===== src/rtl/apb_bridge_pkg.sv =====
// ----------------------------------------------------------------------------
// apb_bridge_pkg
//   Shared types and defaults for the APB bridge blocks.
//   - APB_ADDR_W / APB_DATA_W : default APB address / data widths
//   - apb_state_e             : APB master transfer phases
// ----------------------------------------------------------------------------
package apb_bridge_pkg;

    localparam int APB_ADDR_W = 32;
    localparam int APB_DATA_W = 32;

    typedef enum logic [1:0] {
        S_IDLE   = 2'd0,
        S_SETUP  = 2'd1,
        S_ACCESS = 2'd2
    } apb_state_e;

endpackage


===== src/rtl/apb_master_fsm.sv =====
// ----------------------------------------------------------------------------
// apb_master_fsm
//   APB master that runs one transfer per grant from an upstream arbiter.
//   Writes win when both grants are high. Everything advances only on clk
//   edges where p_clk_en is high, so the APB side can run at a divided rate.
//
// Ports
//   clk, reset_n          : system clock, async active-low reset
//   p_clk_en              : APB clock enable
//   w_grant/w_addr/w_data/w_strb : granted write request
//   r_grant/r_addr        : granted read request
//   done                  : transfer completes this APB cycle (to arbiter)
//   w_resp_valid/r_resp_valid/resp_err/r_data : one-clk response
//   psel..pprot           : APB requester outputs
//   pready/pslverr/prdata : APB completer response
// ----------------------------------------------------------------------------
module apb_master_fsm
    import apb_bridge_pkg::*;
#(
    parameter int          ADDR_W    = APB_ADDR_W,
    parameter int          DATA_W    = APB_DATA_W,
    parameter logic [2:0]  PPROT_VAL = 3'b000
) (
    input  logic                clk,
    input  logic                reset_n,
    input  logic                p_clk_en,

    input  logic                w_grant,
    input  logic                r_grant,
    input  logic [ADDR_W-1:0]   w_addr,
    input  logic [DATA_W-1:0]   w_data,
    input  logic [DATA_W/8-1:0] w_strb,
    input  logic [ADDR_W-1:0]   r_addr,

    output logic                done,
    output logic                w_resp_valid,
    output logic                r_resp_valid,
    output logic                resp_err,
    output logic [DATA_W-1:0]   r_data,

    output logic                psel,
    output logic                penable,
    output logic                pwrite,
    output logic [ADDR_W-1:0]   paddr,
    output logic [DATA_W-1:0]   pwdata,
    output logic [DATA_W/8-1:0] pstrb,
    output logic [2:0]          pprot,

    input  logic                pready,
    input  logic                pslverr,
    input  logic [DATA_W-1:0]   prdata
);

    apb_state_e state;

    // State and payload registers. The payload is captured only when leaving
    // S_IDLE, which keeps it stable across SETUP and all ACCESS wait states.
    always_ff @(posedge clk or negedge reset_n) begin
        if (!reset_n) begin
            state  <= S_IDLE;
            pwrite <= 1'b0;
            paddr  <= '0;
            pwdata <= '0;
            pstrb  <= '0;
        end else if (p_clk_en) begin
            case (state)
                S_IDLE: begin
                    if (w_grant) begin
                        state  <= S_SETUP;
                        pwrite <= 1'b1;
                        paddr  <= w_addr;
                        pwdata <= w_data;
                        pstrb  <= w_strb;
                    end else if (r_grant) begin
                        state  <= S_SETUP;
                        pwrite <= 1'b0;
                        paddr  <= r_addr;
                        pwdata <= '0;
                        pstrb  <= '0;
                    end
                end
                S_SETUP:  state <= S_ACCESS;
                // Going back to S_IDLE on completion guarantees an idle APB
                // cycle before the next SETUP, even with the grant still high.
                S_ACCESS: if (pready) state <= S_IDLE;
                default:  state <= S_IDLE;
            endcase
        end
    end

    // Control decoded straight from the state register so that reset drops
    // psel/penable at once, without waiting for an edge.
    assign psel    = (state != S_IDLE);
    assign penable = (state == S_ACCESS);
    assign pprot   = PPROT_VAL;

    // done is level-valid for the whole completing APB cycle; the response
    // pulses are qualified with p_clk_en so they are exactly one clk wide.
    assign done         = (state == S_ACCESS) & pready;
    assign w_resp_valid = done & p_clk_en & pwrite;
    assign r_resp_valid = done & p_clk_en & ~pwrite;
    assign resp_err     = pslverr;
    assign r_data       = prdata;

endmodule


===== config.mk =====
export PLATFORM = asap7
export DESIGN_NAME = apb_master_fsm
export DESIGN_NICKNAME = d
export VERILOG_FILES = /design/src/rtl/apb_bridge_pkg.sv /design/src/rtl/apb_master_fsm.sv
export SDC_FILE = /design/constraint.sdc
export NUM_CORES = 1
export LEC_CHECK = 0
export ABC_AREA = 0
export CAP_MARGIN = 20
export CORE_MARGIN = 1
export CORE_UTILIZATION = 50
export CORNER = WC
export DETAILED_ROUTE_END_ITERATION = 16
export DONT_BUFFER_PORTS = 1
export GPL_TIMING_DRIVEN = 0
export PLACE_DENSITY = 0.68
export REMOVE_ABC_BUFFERS = 1
export SETUP_SLACK_MARGIN = 50.0
export SYNTH_ARGS = -nofsm -noshare
export SYNTH_HDL_FRONTEND = slang
export SYNTH_SLANG_ARGS = --single-unit

===== constraint.sdc =====
# times in ps, capacitances in fF
create_clock -name clk -period 600 [get_ports clk]
set_clock_uncertainty 20 [all_clocks]
set_input_delay 30 -clock clk [delete_from_list [all_inputs] [get_ports clk]]
set_output_delay 30 -clock clk [all_outputs]
set_load 5 [all_outputs]

After elaboration in Yosys (flattened, before gate mapping). Index checks and enable logic that the tools add are counted.

Bitwise logic cells: 5. Muxes and demuxes: 12. Reduce and logical (&&, ||, !) cells: 5. Eq/ne operators: 4.

Operators by type and width (number): $mux W32 (4); $mux W4 (2); $mux W2 (3); $pmux W2 S3 (1); $reduce_and A3 Y1 (2); $and A1 B1 Y1 (4); $reduce_bool A2 Y1 (2); $ne A3 B3 Y1 const B (1); $eq A2 B1 Y1 const B (1); $eq A2 B2 Y1 const B (1); $logic_not A2 Y1 (1); $mux W1 (2); $ne A2 B1 Y1 const B (1); $not A1 Y1 (1).

Register bits after elaboration: 71. Logic and storage cells: 31. Bits of input ports: 139.

Longest topological paths before layout. Gate-level depths: netlist of run 1.

Word-level depth: 4. Mapped depth: 7.

Worst setup path after synthesis of run 1. Ideal clock, no wire load.

Path kind: reg-to-reg. Start point: reg state[0]. End point: reg paddr[0]. Path slack: 217.5 ps. Setup time: 34.1 ps. Cell stages (with the launch flop): 6. Required time: 545.9 ps. Data arrival time: 328.4 ps. Cell sequence: DFFASRHQNx1 OA211x2 BUFx6f NAND2x2 BUFx3 OA21x2.

Word-level cells in the longest chain between the ends: 2.

Ends and longest elaborated chain: from (decl) (RTL line apb_master_fsm.sv:54) `apb_state_e state;`; from (signal assigned) (RTL line apb_master_fsm.sv:60) `state <= S_IDLE;`; from (signal assigned) (RTL line apb_master_fsm.sv:69) `state <= S_SETUP;`; from (signal assigned) (RTL line apb_master_fsm.sv:75) `state <= S_SETUP;`; $logic_not A2 Y1 (RTL line apb_master_fsm.sv:66) `case (state)`; $reduce_and A3 Y1 (no source line); to (signal assigned) (RTL line apb_master_fsm.sv:71) `paddr <= w_addr;`; to (signal assigned) (RTL line apb_master_fsm.sv:77) `paddr <= r_addr;`; to (decl) (RTL line apb_master_fsm.sv:44) `output logic [ADDR_W-1:0] paddr,`.

No other way between the ends. A chain may end at the register's enable or synchronous reset.

Worst setup path after layout of run 1.
Start point: reg state[1]. End point: reg pwdata[2].

Word-level cells in the longest chain between the ends: 2.

Ends and longest elaborated chain: $logic_not A2 Y1 (RTL line apb_master_fsm.sv:66); $reduce_and A3 Y1 (no source line); to (signal assigned) (RTL line apb_master_fsm.sv:72) `pwdata <= w_data;`; to (decl) (RTL line apb_master_fsm.sv:45) `output logic [DATA_W-1:0] pwdata,`.

No other way between the ends.

==> results of run 1 <==
-- synth_stat cells (all sizes together) --
cell type	instances
AND2	33
AND3	5
AND4	36
AO21	102
BUF	71
DFFASRHQN	71
INV	72
NAND2	2
OA21	32
OA211	1
OAI21	2
TIEHI	1
TIELO	1
-- power groups by stage --
stage               Clock, mW  Sequential, mW  Combinational [mW]
floorplan                   0           0.207               0.249
global placement            0           0.208               0.272
detailed placement          0           0.209               0.285
CTS                    0.0654           0.205               0.317
global route           0.0691           0.209               0.369
finish                 0.0641           0.206               0.355
-- worst reg2reg max path, delay by kind of cell, from the launching register on --
family                 cells  stage delay [ps]
AO/OA/AOI/OAI              2              123
buffers and inverters      4              200
flip-flops                 1              120
AND/OR/NAND/NOR            1               52
-- metal layers --
| metal | track usage | up-vias | wire (um) |
|---|---|---|---|
| M1 | - | 1794 | - |
| M2 | 0.235 | 2588 | 504 |
| M3 | 0.174 | 526 | 684 |
| M4 | 0.0823 | 129 | 277 |
| M5 | 0.0356 | 46 | 89 |
| M6 | 0.0307 | 6 | 43 |
| M7 | 0 | - | 0 |
-- timing repair --
| item | in CTS | in global routing |
|---|---|---|
| setup buffers | 1 | 2 |
| pin swaps | 1 | 0 |
| hold buffers | 109 | 122 |
| setup endpoints to repair | 24 | 24 |
| hold endpoints to repair | 142 | 71 |
-- flip-flops by register name, summed over array words and instances, names as in the netlist --
name	count
pstrb	4
pwdata	32
paddr	32
pwrite	1
state	2
-- path summary, 6_finish.rpt --
check | startpoint | to | slack [ps] | depth (start not counted)
min in group asynchronous | reset_n | paddr[14] | 25 | 5
hold reg to reg | pstrb[2] | pstrb[2] | 119 | 2
setup / recovery | state[1] | pwdata[2] | 56 | 7
max in group asynchronous | reset_n | pwdata[9] | 476 | 5
hold / removal | w_data[9] | pwdata[9] | 10 | 5
setup reg to reg | state[1] | pwdata[2] | 56 | 7
-- cells by family (layout without fill, tap and decap cells) --
group | Yosys count | count (layout) | synth area share
AOI/OAI and AO/OA | 137 | 137 | 0.225
other | 2 | 74 | 0.00157
DFF | 71 | 71 | 0.482
and+or+nand+nor | 76 | 76 | 0.130
buffers and inverters | 143 | 330 | 0.161
-- layout make-up --
| type | instances | area, um^2 | area share |
|---|---|---|---|
| sequential | 71 | 26.9 | 0.355 |
| tap | 76 | 2.22 | 0.0292 |
| tie | 74 | 3.24 | 0.0427 |
| multi-input combinational | 213 | 19.8 | 0.261 |
| clock buffer | 14 | 1.28 | 0.0169 |
| timing repair buffer | 242 | 19.0 | 0.251 |
| clock inverter | 2 | 0.146 | 0.00192 |
| inverter | 72 | 3.15 | 0.0416 |
-- per-stage QoR --
stage / hold WS, ps / setup slack, ps
4_1_cts: -64.4 / 55.9
2_1_floorplan: -18.2 / -21.8
6_report: 9.92 / 55.6
3_3_place_gp: -16.0 / -150
5_1_grt: -0.299 / 51.8
3_5_place_dp: -15.9 / 21.2
==> flow_summary.toml, run 1 <==
[run_status]
outcome = "complete, no violations"

[layout]
nNetsFinal = 822
fin_util = 0.701
stdcell_count = 764
n_fill_cell = 522
drive_gt1_frac = 0.477
fin_area_um2 = 75.8
mostFrequentLayoutCells = "BUFx2, AO21x1, INVx1"
final_common_cell = "BUFx2"
syn2layout_area_growth_pct = 35.8
diodes = 0

[sta]
setup_violations = 0
max_freq_mhz = 1840
min_period_ps = 544
tns_ps = 0
tightest_slew_ps = 222
drv_slew = 0
slew_headroom = 0.306
rsz0062_at_grt = "false"
period_share = 0.907
hold_viol = 0

[critical_path]
crit_chain = "OA211x2, BUFx10, BUFx10, NAND2x2, BUFx6f, BUFx12, AO21x1"
crit_type = "register to register"
crit_path_max_incr_delay_ps = 120
cp-end-kind = "register"
arrival_ps = 589
critical_path.most_common_cell = "BUFx10"
cp_slowest_cell = "DFFASRHQNx1"
cp-start-kind = "register"
cp.required_ps = 645
path_buf_inv = 4
cp_max_fo = 24
cp_top_family = "buffers and inverters"

[power_and_ir_drop]
p_sw_frac = 0.430
clockPowerShare = 0.102
power_uw = 625
leakage_nw = 778
power.internal_uw = 355
peakVddDrop_mv = 3.94
seq_power_share = 0.329
p_comb_frac = 0.568
switchingPower_uw = 269
powerDensity_nw_per_um2 = 8250

[clock_tree]
cts.path.max_buffers = 2
cts_inserted_buffers = 9
clock_latency_ps = 93
cts.reportedPaths.clkPinSlew_ps = 51
cts_tree = "built"
ctsRootBufferMaster = "BUFx2"
cts.sink_count = 71
h-tree-depth = 3

[die]
num_rows = 38
coreArea_um2 = 108
die-area_um2 = 158
die_w_um = 12.6
ioPinCount = 249
initial_core_util = 0.517
die_y_um = 12.6

[yosys]
ys_seq_elements = 71
yosysUniqueCellTypes = 18
avgSynthCellArea_um2 = 0.130
syn_inst = 429
seq_area_frac_synth = 0.482
synthTopCellsByArea = "DFFASRHQNx1, AO21x1, BUFx2"
netlist_area_um2 = 55.8
synth_top_area_frac = 0.482
yosys.area.top_type = "DFFASRHQNx1"
yosysWarnings = 1

[global_route]
first_global_vias = 4189
grt-ovfl-total = 0
grt_max_degree = 74
gr-usage-all-layers = 0.108
grt_pass1_wl_mm = 2.21

[route]
avgViaCountPerCell = 6.66
vias = 5089
wl_per_cell_um = 2.09
dr.pass1.iters = 3
drtIter0Drc = 143
drc_errors = 0
drt_wl_total_mm = 1.60
ant_nets = 0

[placed_design]
hpwl_um = 942
gp_congestion = 0.535
numPortBuffers = 0
dp_cells = 512
place_area_um2 = 56.6

[job]
max-cap-violations = 0

[min_path]
hold_path_class = "primary input to register"
Power figures use the tool's default switching activity.
==> inputs of run 2 (changes only) <==
--- a/config.mk
+++ b/config.mk
@@ -11,4 +11,5 @@
 export CORE_UTILIZATION = 50
 export CORNER = WC
+export CTS_CLUSTER_SIZE = 8
 export DETAILED_ROUTE_END_ITERATION = 16
 export DONT_BUFFER_PORTS = 1
==> constraint.sdc (replaced) <==
# times in ps, capacitances in fF
create_clock -name clk -period 600 [get_ports clk]
set_clock_uncertainty 20 [all_clocks]
set_input_delay 60 -clock clk [delete_from_list [all_inputs] [get_ports clk]]
set_output_delay 60 -clock clk [all_outputs]
set_load 5 [all_outputs]
==> run 2 against run 1 <==
Net effect:
- cell count fell by 9.6%
- critical path depth did not move
- fmax up 1.3%
- final area fell by 7.2%
- sequential share of layout area increased by 2.7 points
- combinational power is 9.6% lower
- routed wire length down 7.2%
- worst hold slack worse by 2.0 ps
- clock power hardly changed
- sequential power hardly changed
==> flow_summary.toml, run 2 (synthesized netlist as in run 1, its figures left out) <==
[layout]
n_fill_cell = 542
fin_area_um2 = 70.3
fin_util = 0.651
nNetsFinal = 749
syn2layout_area_growth_pct = 26.0
drive_gt1_frac = 0.415
diodes = 0
mostFrequentLayoutCells = "BUFx2, AO21x1, INVx1"
reg.largest.list = "paddr: 32 flops, pwdata: 32 flops, pstrb: 4 flops"
final_common_cell = "BUFx2"

[critical_path]
cp_top_family = "buffers and inverters"
r2r_cells = 7
cp_max_fo = 24
cp.required_ps = 644
crit_path_max_incr_delay_ps = 120
setup.worst_path.start = "state[1]"
crit_type = "register to register"
crit_chain = "OA211x2, BUFx10, BUFx10, NAND2x2, BUFx6f, BUFx12, AO21x1"
crit_cells = 7
path_buf_inv = 4
arrival_ps = 582
cp_slowest_cell = "DFFASRHQNx1"
critical_path.most_common_cell = "BUFx10"
timing.rr.start = "state[1]"
cp-end-kind = "register"
cp-start-kind = "register"

[die]
ioPinCount = 249
die-area_um2 = 158
initial_core_util = 0.517
num_rows = 38
coreArea_um2 = 108
die_y_um = 12.6
die_w_um = 12.6

[route]
ant_nets = 0
drt_wl_total_mm = 1.48
avgViaCountPerCell = 6.77
dr.pass1.iters = 3
wl_per_cell_um = 2.15
vias = 4678
drc_errors = 0
drtIter0Drc = 125

[sta]
hold_viol = 0
tightest_slew_ps = 250
setup_violations = 0
drv_slew = 0
rsz0062_at_grt = "false"
period_share = 0.896
max_freq_mhz = 1860
slew_headroom = 0.220
min_period_ps = 537
tns_ps = 0

[power_and_ir_drop]
p_sw_frac = 0.438
peakVddDrop_mv = 4.13
clockPowerShare = 0.109
switchingPower_uw = 258
power.internal_uw = 331
powerDensity_nw_per_um2 = 8390
leakage_nw = 708
p_comb_frac = 0.543
seq_power_share = 0.348

[placed_design]
place_area_um2 = 56.6
hpwl_um = 942
gp_congestion = 0.535
numPortBuffers = 0

[global_route]
grt-ovfl-total = 0
grt_max_degree = 74
first_global_vias = 4229
gr-usage-all-layers = 0.109
grt_pass1_wl_mm = 2.21

[clock_tree]
cts.path.max_buffers = 2
clock_latency_ps = 94
cts.reportedPaths.clkPinSlew_ps = 54
ctsRootBufferMaster = "BUFx2"
cts_tree = "built"
cts_inserted_buffers = 9
cts.sink_count = 71
h-tree-depth = 3

[run_status]
outcome = "complete, no violations"

[min_path]
hold_path_class = "primary input to asynchronous set/reset pin"

[job]
max-cap-violations = 0
==> run 2: cell count changes in the layout (fill, tap and decap cells not counted), sizes merged <==
cell / change
BUF: -73
==> run 2: area by class of cell <==
class	count	area, um^2	share of cell area
repair buffers	169	13.6	0.193
clock buffers	14	1.28	0.0182
tie cells	74	3.24	0.0460
flip-flops and latches	71	26.9	0.383
inverters	72	3.15	0.0448
well taps	76	2.22	0.0315
multi-input cells	213	19.8	0.282
clock inverters	2	0.146	0.00207
==> run 2: worst register-to-register path, stage delays in order, from the launching register on <==
cell and delay (ps):
DFFASRHQNx1 120, OA211x2 77, BUFx10 44, BUFx10 48
NAND2x2 51, BUFx6f 57, BUFx12 48, AO21x1 43
==> run 2: per-layer routing <==
| layer | wire length (um) | track usage | share of wire |
|---|---|---|---|
| M7 | 0 | 0 | 0 |
| M6 | 43 | 0.0307 | 0.029 |
| M5 | 91 | 0.0346 | 0.061 |
| M4 | 274 | 0.0806 | 0.18 |
| M3 | 592 | 0.179 | 0.40 |
| M2 | 482 | 0.235 | 0.32 |
==> run 2: final timing paths <==
kind                              endpoint  slack, ps
worst min register to register   pwdata[0]        118
worst min-delay path             paddr[14]          8
worst max-delay path            pwdata[10]         63
min in group clk                pwdata[12]         12
worst max register to register  pwdata[10]         63
max in group asynchronous        pwdata[9]        492
==> run 2: timing repair <==
item	in CTS	in global routing
hold buffers	107	51
hold endpoints to repair	142	26
setup buffers	1	2
pin swaps	1	0
setup endpoints to repair	24	24
==> run 2: power by group through the flow <==
| stage | sequential [mW] | combinational [mW] | clock [mW] |
|---|---|---|---|
| floorplan | 0.207 | 0.249 | 0 |
| global placement | 0.208 | 0.272 | 0 |
| detailed placement | 0.209 | 0.285 | 0 |
| CTS | 0.205 | 0.313 | 0.0654 |
| global route | 0.208 | 0.333 | 0.0691 |
| finish | 0.205 | 0.321 | 0.0641 |
==> run 2: through the flow <==
step	total power, mW	cells	setup slack (ps)	hold slack (ps)
floorplan	0.456	430	-21.8	11.8
global placement	0.480	506	-150	14.0
detailed placement	0.494	512	21.2	14.1
CTS	0.584	636	55.9	-34.4
global route	0.611	691	52.7	0.164
finish	0.590	691	62.6	7.91
==> inputs of run 3 (changes only) <==
Settings changed: ABC_AREA 0 to 1.
==> run 3 against run 2 <==
Net effect:
- worst hold slack got worse by 3.0 ps
- area after synthesis is 17% higher
- power increased by 18%
- clock-buffer cell count did not move
- sequential share of layout area down 6.9 points
- setup slack better by 5.8 ps
- clock power grew 19%
- core utilization rose by 1.3 points
- final area grew 22%
- cell count grew 21%
- non-clock buffer count rose by 65
==> flow_summary.toml, run 3 <==
[critical_path]
arrival_ps = 598
crit_type = "register to register"
cp-end-kind = "register"
cp.required_ps = 666
cp-start-kind = "register"
cp_max_fo = 14

[placed_design]
dp_cells = 606
gp_congestion = 0.562
numPortBuffers = 0
place_area_um2 = 68.1
hpwl_mm = 1.06
dp_slack_ps = 107

[route]
dr_wl_m4_um = 257
drt_wl_total_mm = 1.58
vias = 5140
wl_per_cell_um = 1.88
drc_errors = 0
wl_m3_um = 680
drtIter0Drc = 94
avgViaCountPerCell = 6.14
m2_length_um = 475
dr.pass1.iters = 3
ant_nets = 0

[yosys]
seq_area_frac_synth = 0.411
yosysUniqueCellTypes = 19
synth_top_area_frac = 0.411
yosys.area.top_type = "DFFASRHQNx1"
avgSynthCellArea_um2 = 0.131
yosysWarnings = 1
synthAdderAreaFrac = 0
synthSimpleGateAreaFrac = 0.104
synthTopCellsByArea = "DFFASRHQNx1, OAI21x1, NAND2x1"
ys_seq_elements = 71
synth_xor_area_frac = 0
syn_inst = 500
synth_ff_type = "DFFASRHQNx1"
synth_comb_area_leader = "compound AO/OA/AOI/OAI gates"
netlist_area_um2 = 65.5
synth.most_common_cell = "OAI21x1"
synth-compound-area-share = 0.311
synth_top_cells_by_count = "OAI21x1, INVx1, DFFASRHQNx1, NAND2x1, BUFx2"
async_flop_share = 1.00

[sta]
rsz0062_at_grt = "false"
slew_headroom = 0.490
max_freq_mhz = 1880
tns_ps = 0
setup_ws_ps = 68.4
drv_slew = 0
min_period_ps = 532
tightest_slew_ps = 163
period_share = 0.886
setup_violations = 0
hold_ws_ps = 4.93
hold_viol = 0

[power_and_ir_drop]
power_uw = 695
peakVddDrop_mv = 3.06
leakage_nw = 812
powerDensity_nw_per_um2 = 8100

[layout]
reg.largest.list = "paddr: 32 flops, pwdata: 32 flops, pstrb: 4 flops"
drive_gt1_frac = 0.339
nNetsFinal = 887
n_fill_cell = 653
fin_util = 0.664
fin_area_um2 = 85.8
mostFrequentLayoutCells = "BUFx2, OAI21x1, INVx1"
diodes = 0
final_common_cell = "BUFx2"
stdcell_count = 837
syn2layout_area_growth_pct = 31.0

[global_route]
grt_max_degree = 103
grt-ovfl-total = 0
first_global_vias = 4702
gr-usage-all-layers = 0.101
grt_pass1_wl_mm = 2.29

[clock_tree]
cts_inserted_buffers = 9
cts.sink_count = 71
clock_latency_ps = 91
cts.reportedPaths.clkPinSlew_ps = 34
cts_setup_buffers = 0
ctsRootBufferMaster = "BUFx4"
cts_tree = "built"
hold_buffers = 125
h-tree-depth = 3
cts.path.max_buffers = 2

[die]
initial_core_util = 0.507
die_w_um = 13.4
num_rows = 42
ioPinCount = 249
coreArea_um2 = 129
die_y_um = 13.4
die-area_um2 = 181

[min_path]
hold_path_class = "primary input to register"

[run_status]
outcome = "complete, no violations"

[job]
max-cap-violations = 0
run 3: worst max-delay path: stages (launching register included):
cell and delay (ps):
DFFASRHQNx1 125, NAND2x2 91, INVx2 33, NAND2x2 73
BUFx12 73, BUFx12 47, OAI21x1 21, BUFx2 31
run 3: cell families after synthesis:
family,after synthesis
buffers and inverters,176
AO/OA/AOI/OAI,175
AND/OR/NAND/NOR,76
other,2
flip-flops,71
run 3: path summary, 6_finish.rpt:
path / from / end / slack (ps) / depth (start not counted)
hold reg to reg: state[0] / state[0] / 107 / 2
min in group asynchronous: reset_n / pwdata[17] / 8 / 3
setup reg to reg: state[0] / paddr[1] / 68 / 7
hold / removal: w_grant / paddr[24] / 5 / 4
setup / recovery: state[0] / paddr[1] / 68 / 7
max in group asynchronous: reset_n / pstrb[1] / 488 / 3
run 3: where the power goes:
group | total (mW) | internal, mW | leakage [nW] | switching [mW]
Combinational | 0.418 | 0.142 | 626 | 0.275
Clock | 0.0765 | 0.0388 | 29.7 | 0.0377
Sequential | 0.200 | 0.183 | 157 | 0.0167
Total | 0.695 | 0.364 | 812 | 0.330
run 3: area by class of cell:
type	instances	area, um^2	share of cell area
multi-input cells	251	27.2	0.317
flip-flops and latches	71	26.9	0.314
repair buffers	234	19.5	0.228
inverters	107	4.71	0.0549
tie cells	74	3.24	0.0377
well taps	84	2.45	0.0286
clock buffers	14	1.62	0.0189
clock inverters	2	0.146	0.00170
run 3: routing by layer:
layer,global-route usage,vias up
M1,-,1927
M4,0.0714,140
M6,0.0324,8
M5,0.0457,40
M3,0.177,379
M7,0,-
M2,0.194,2646
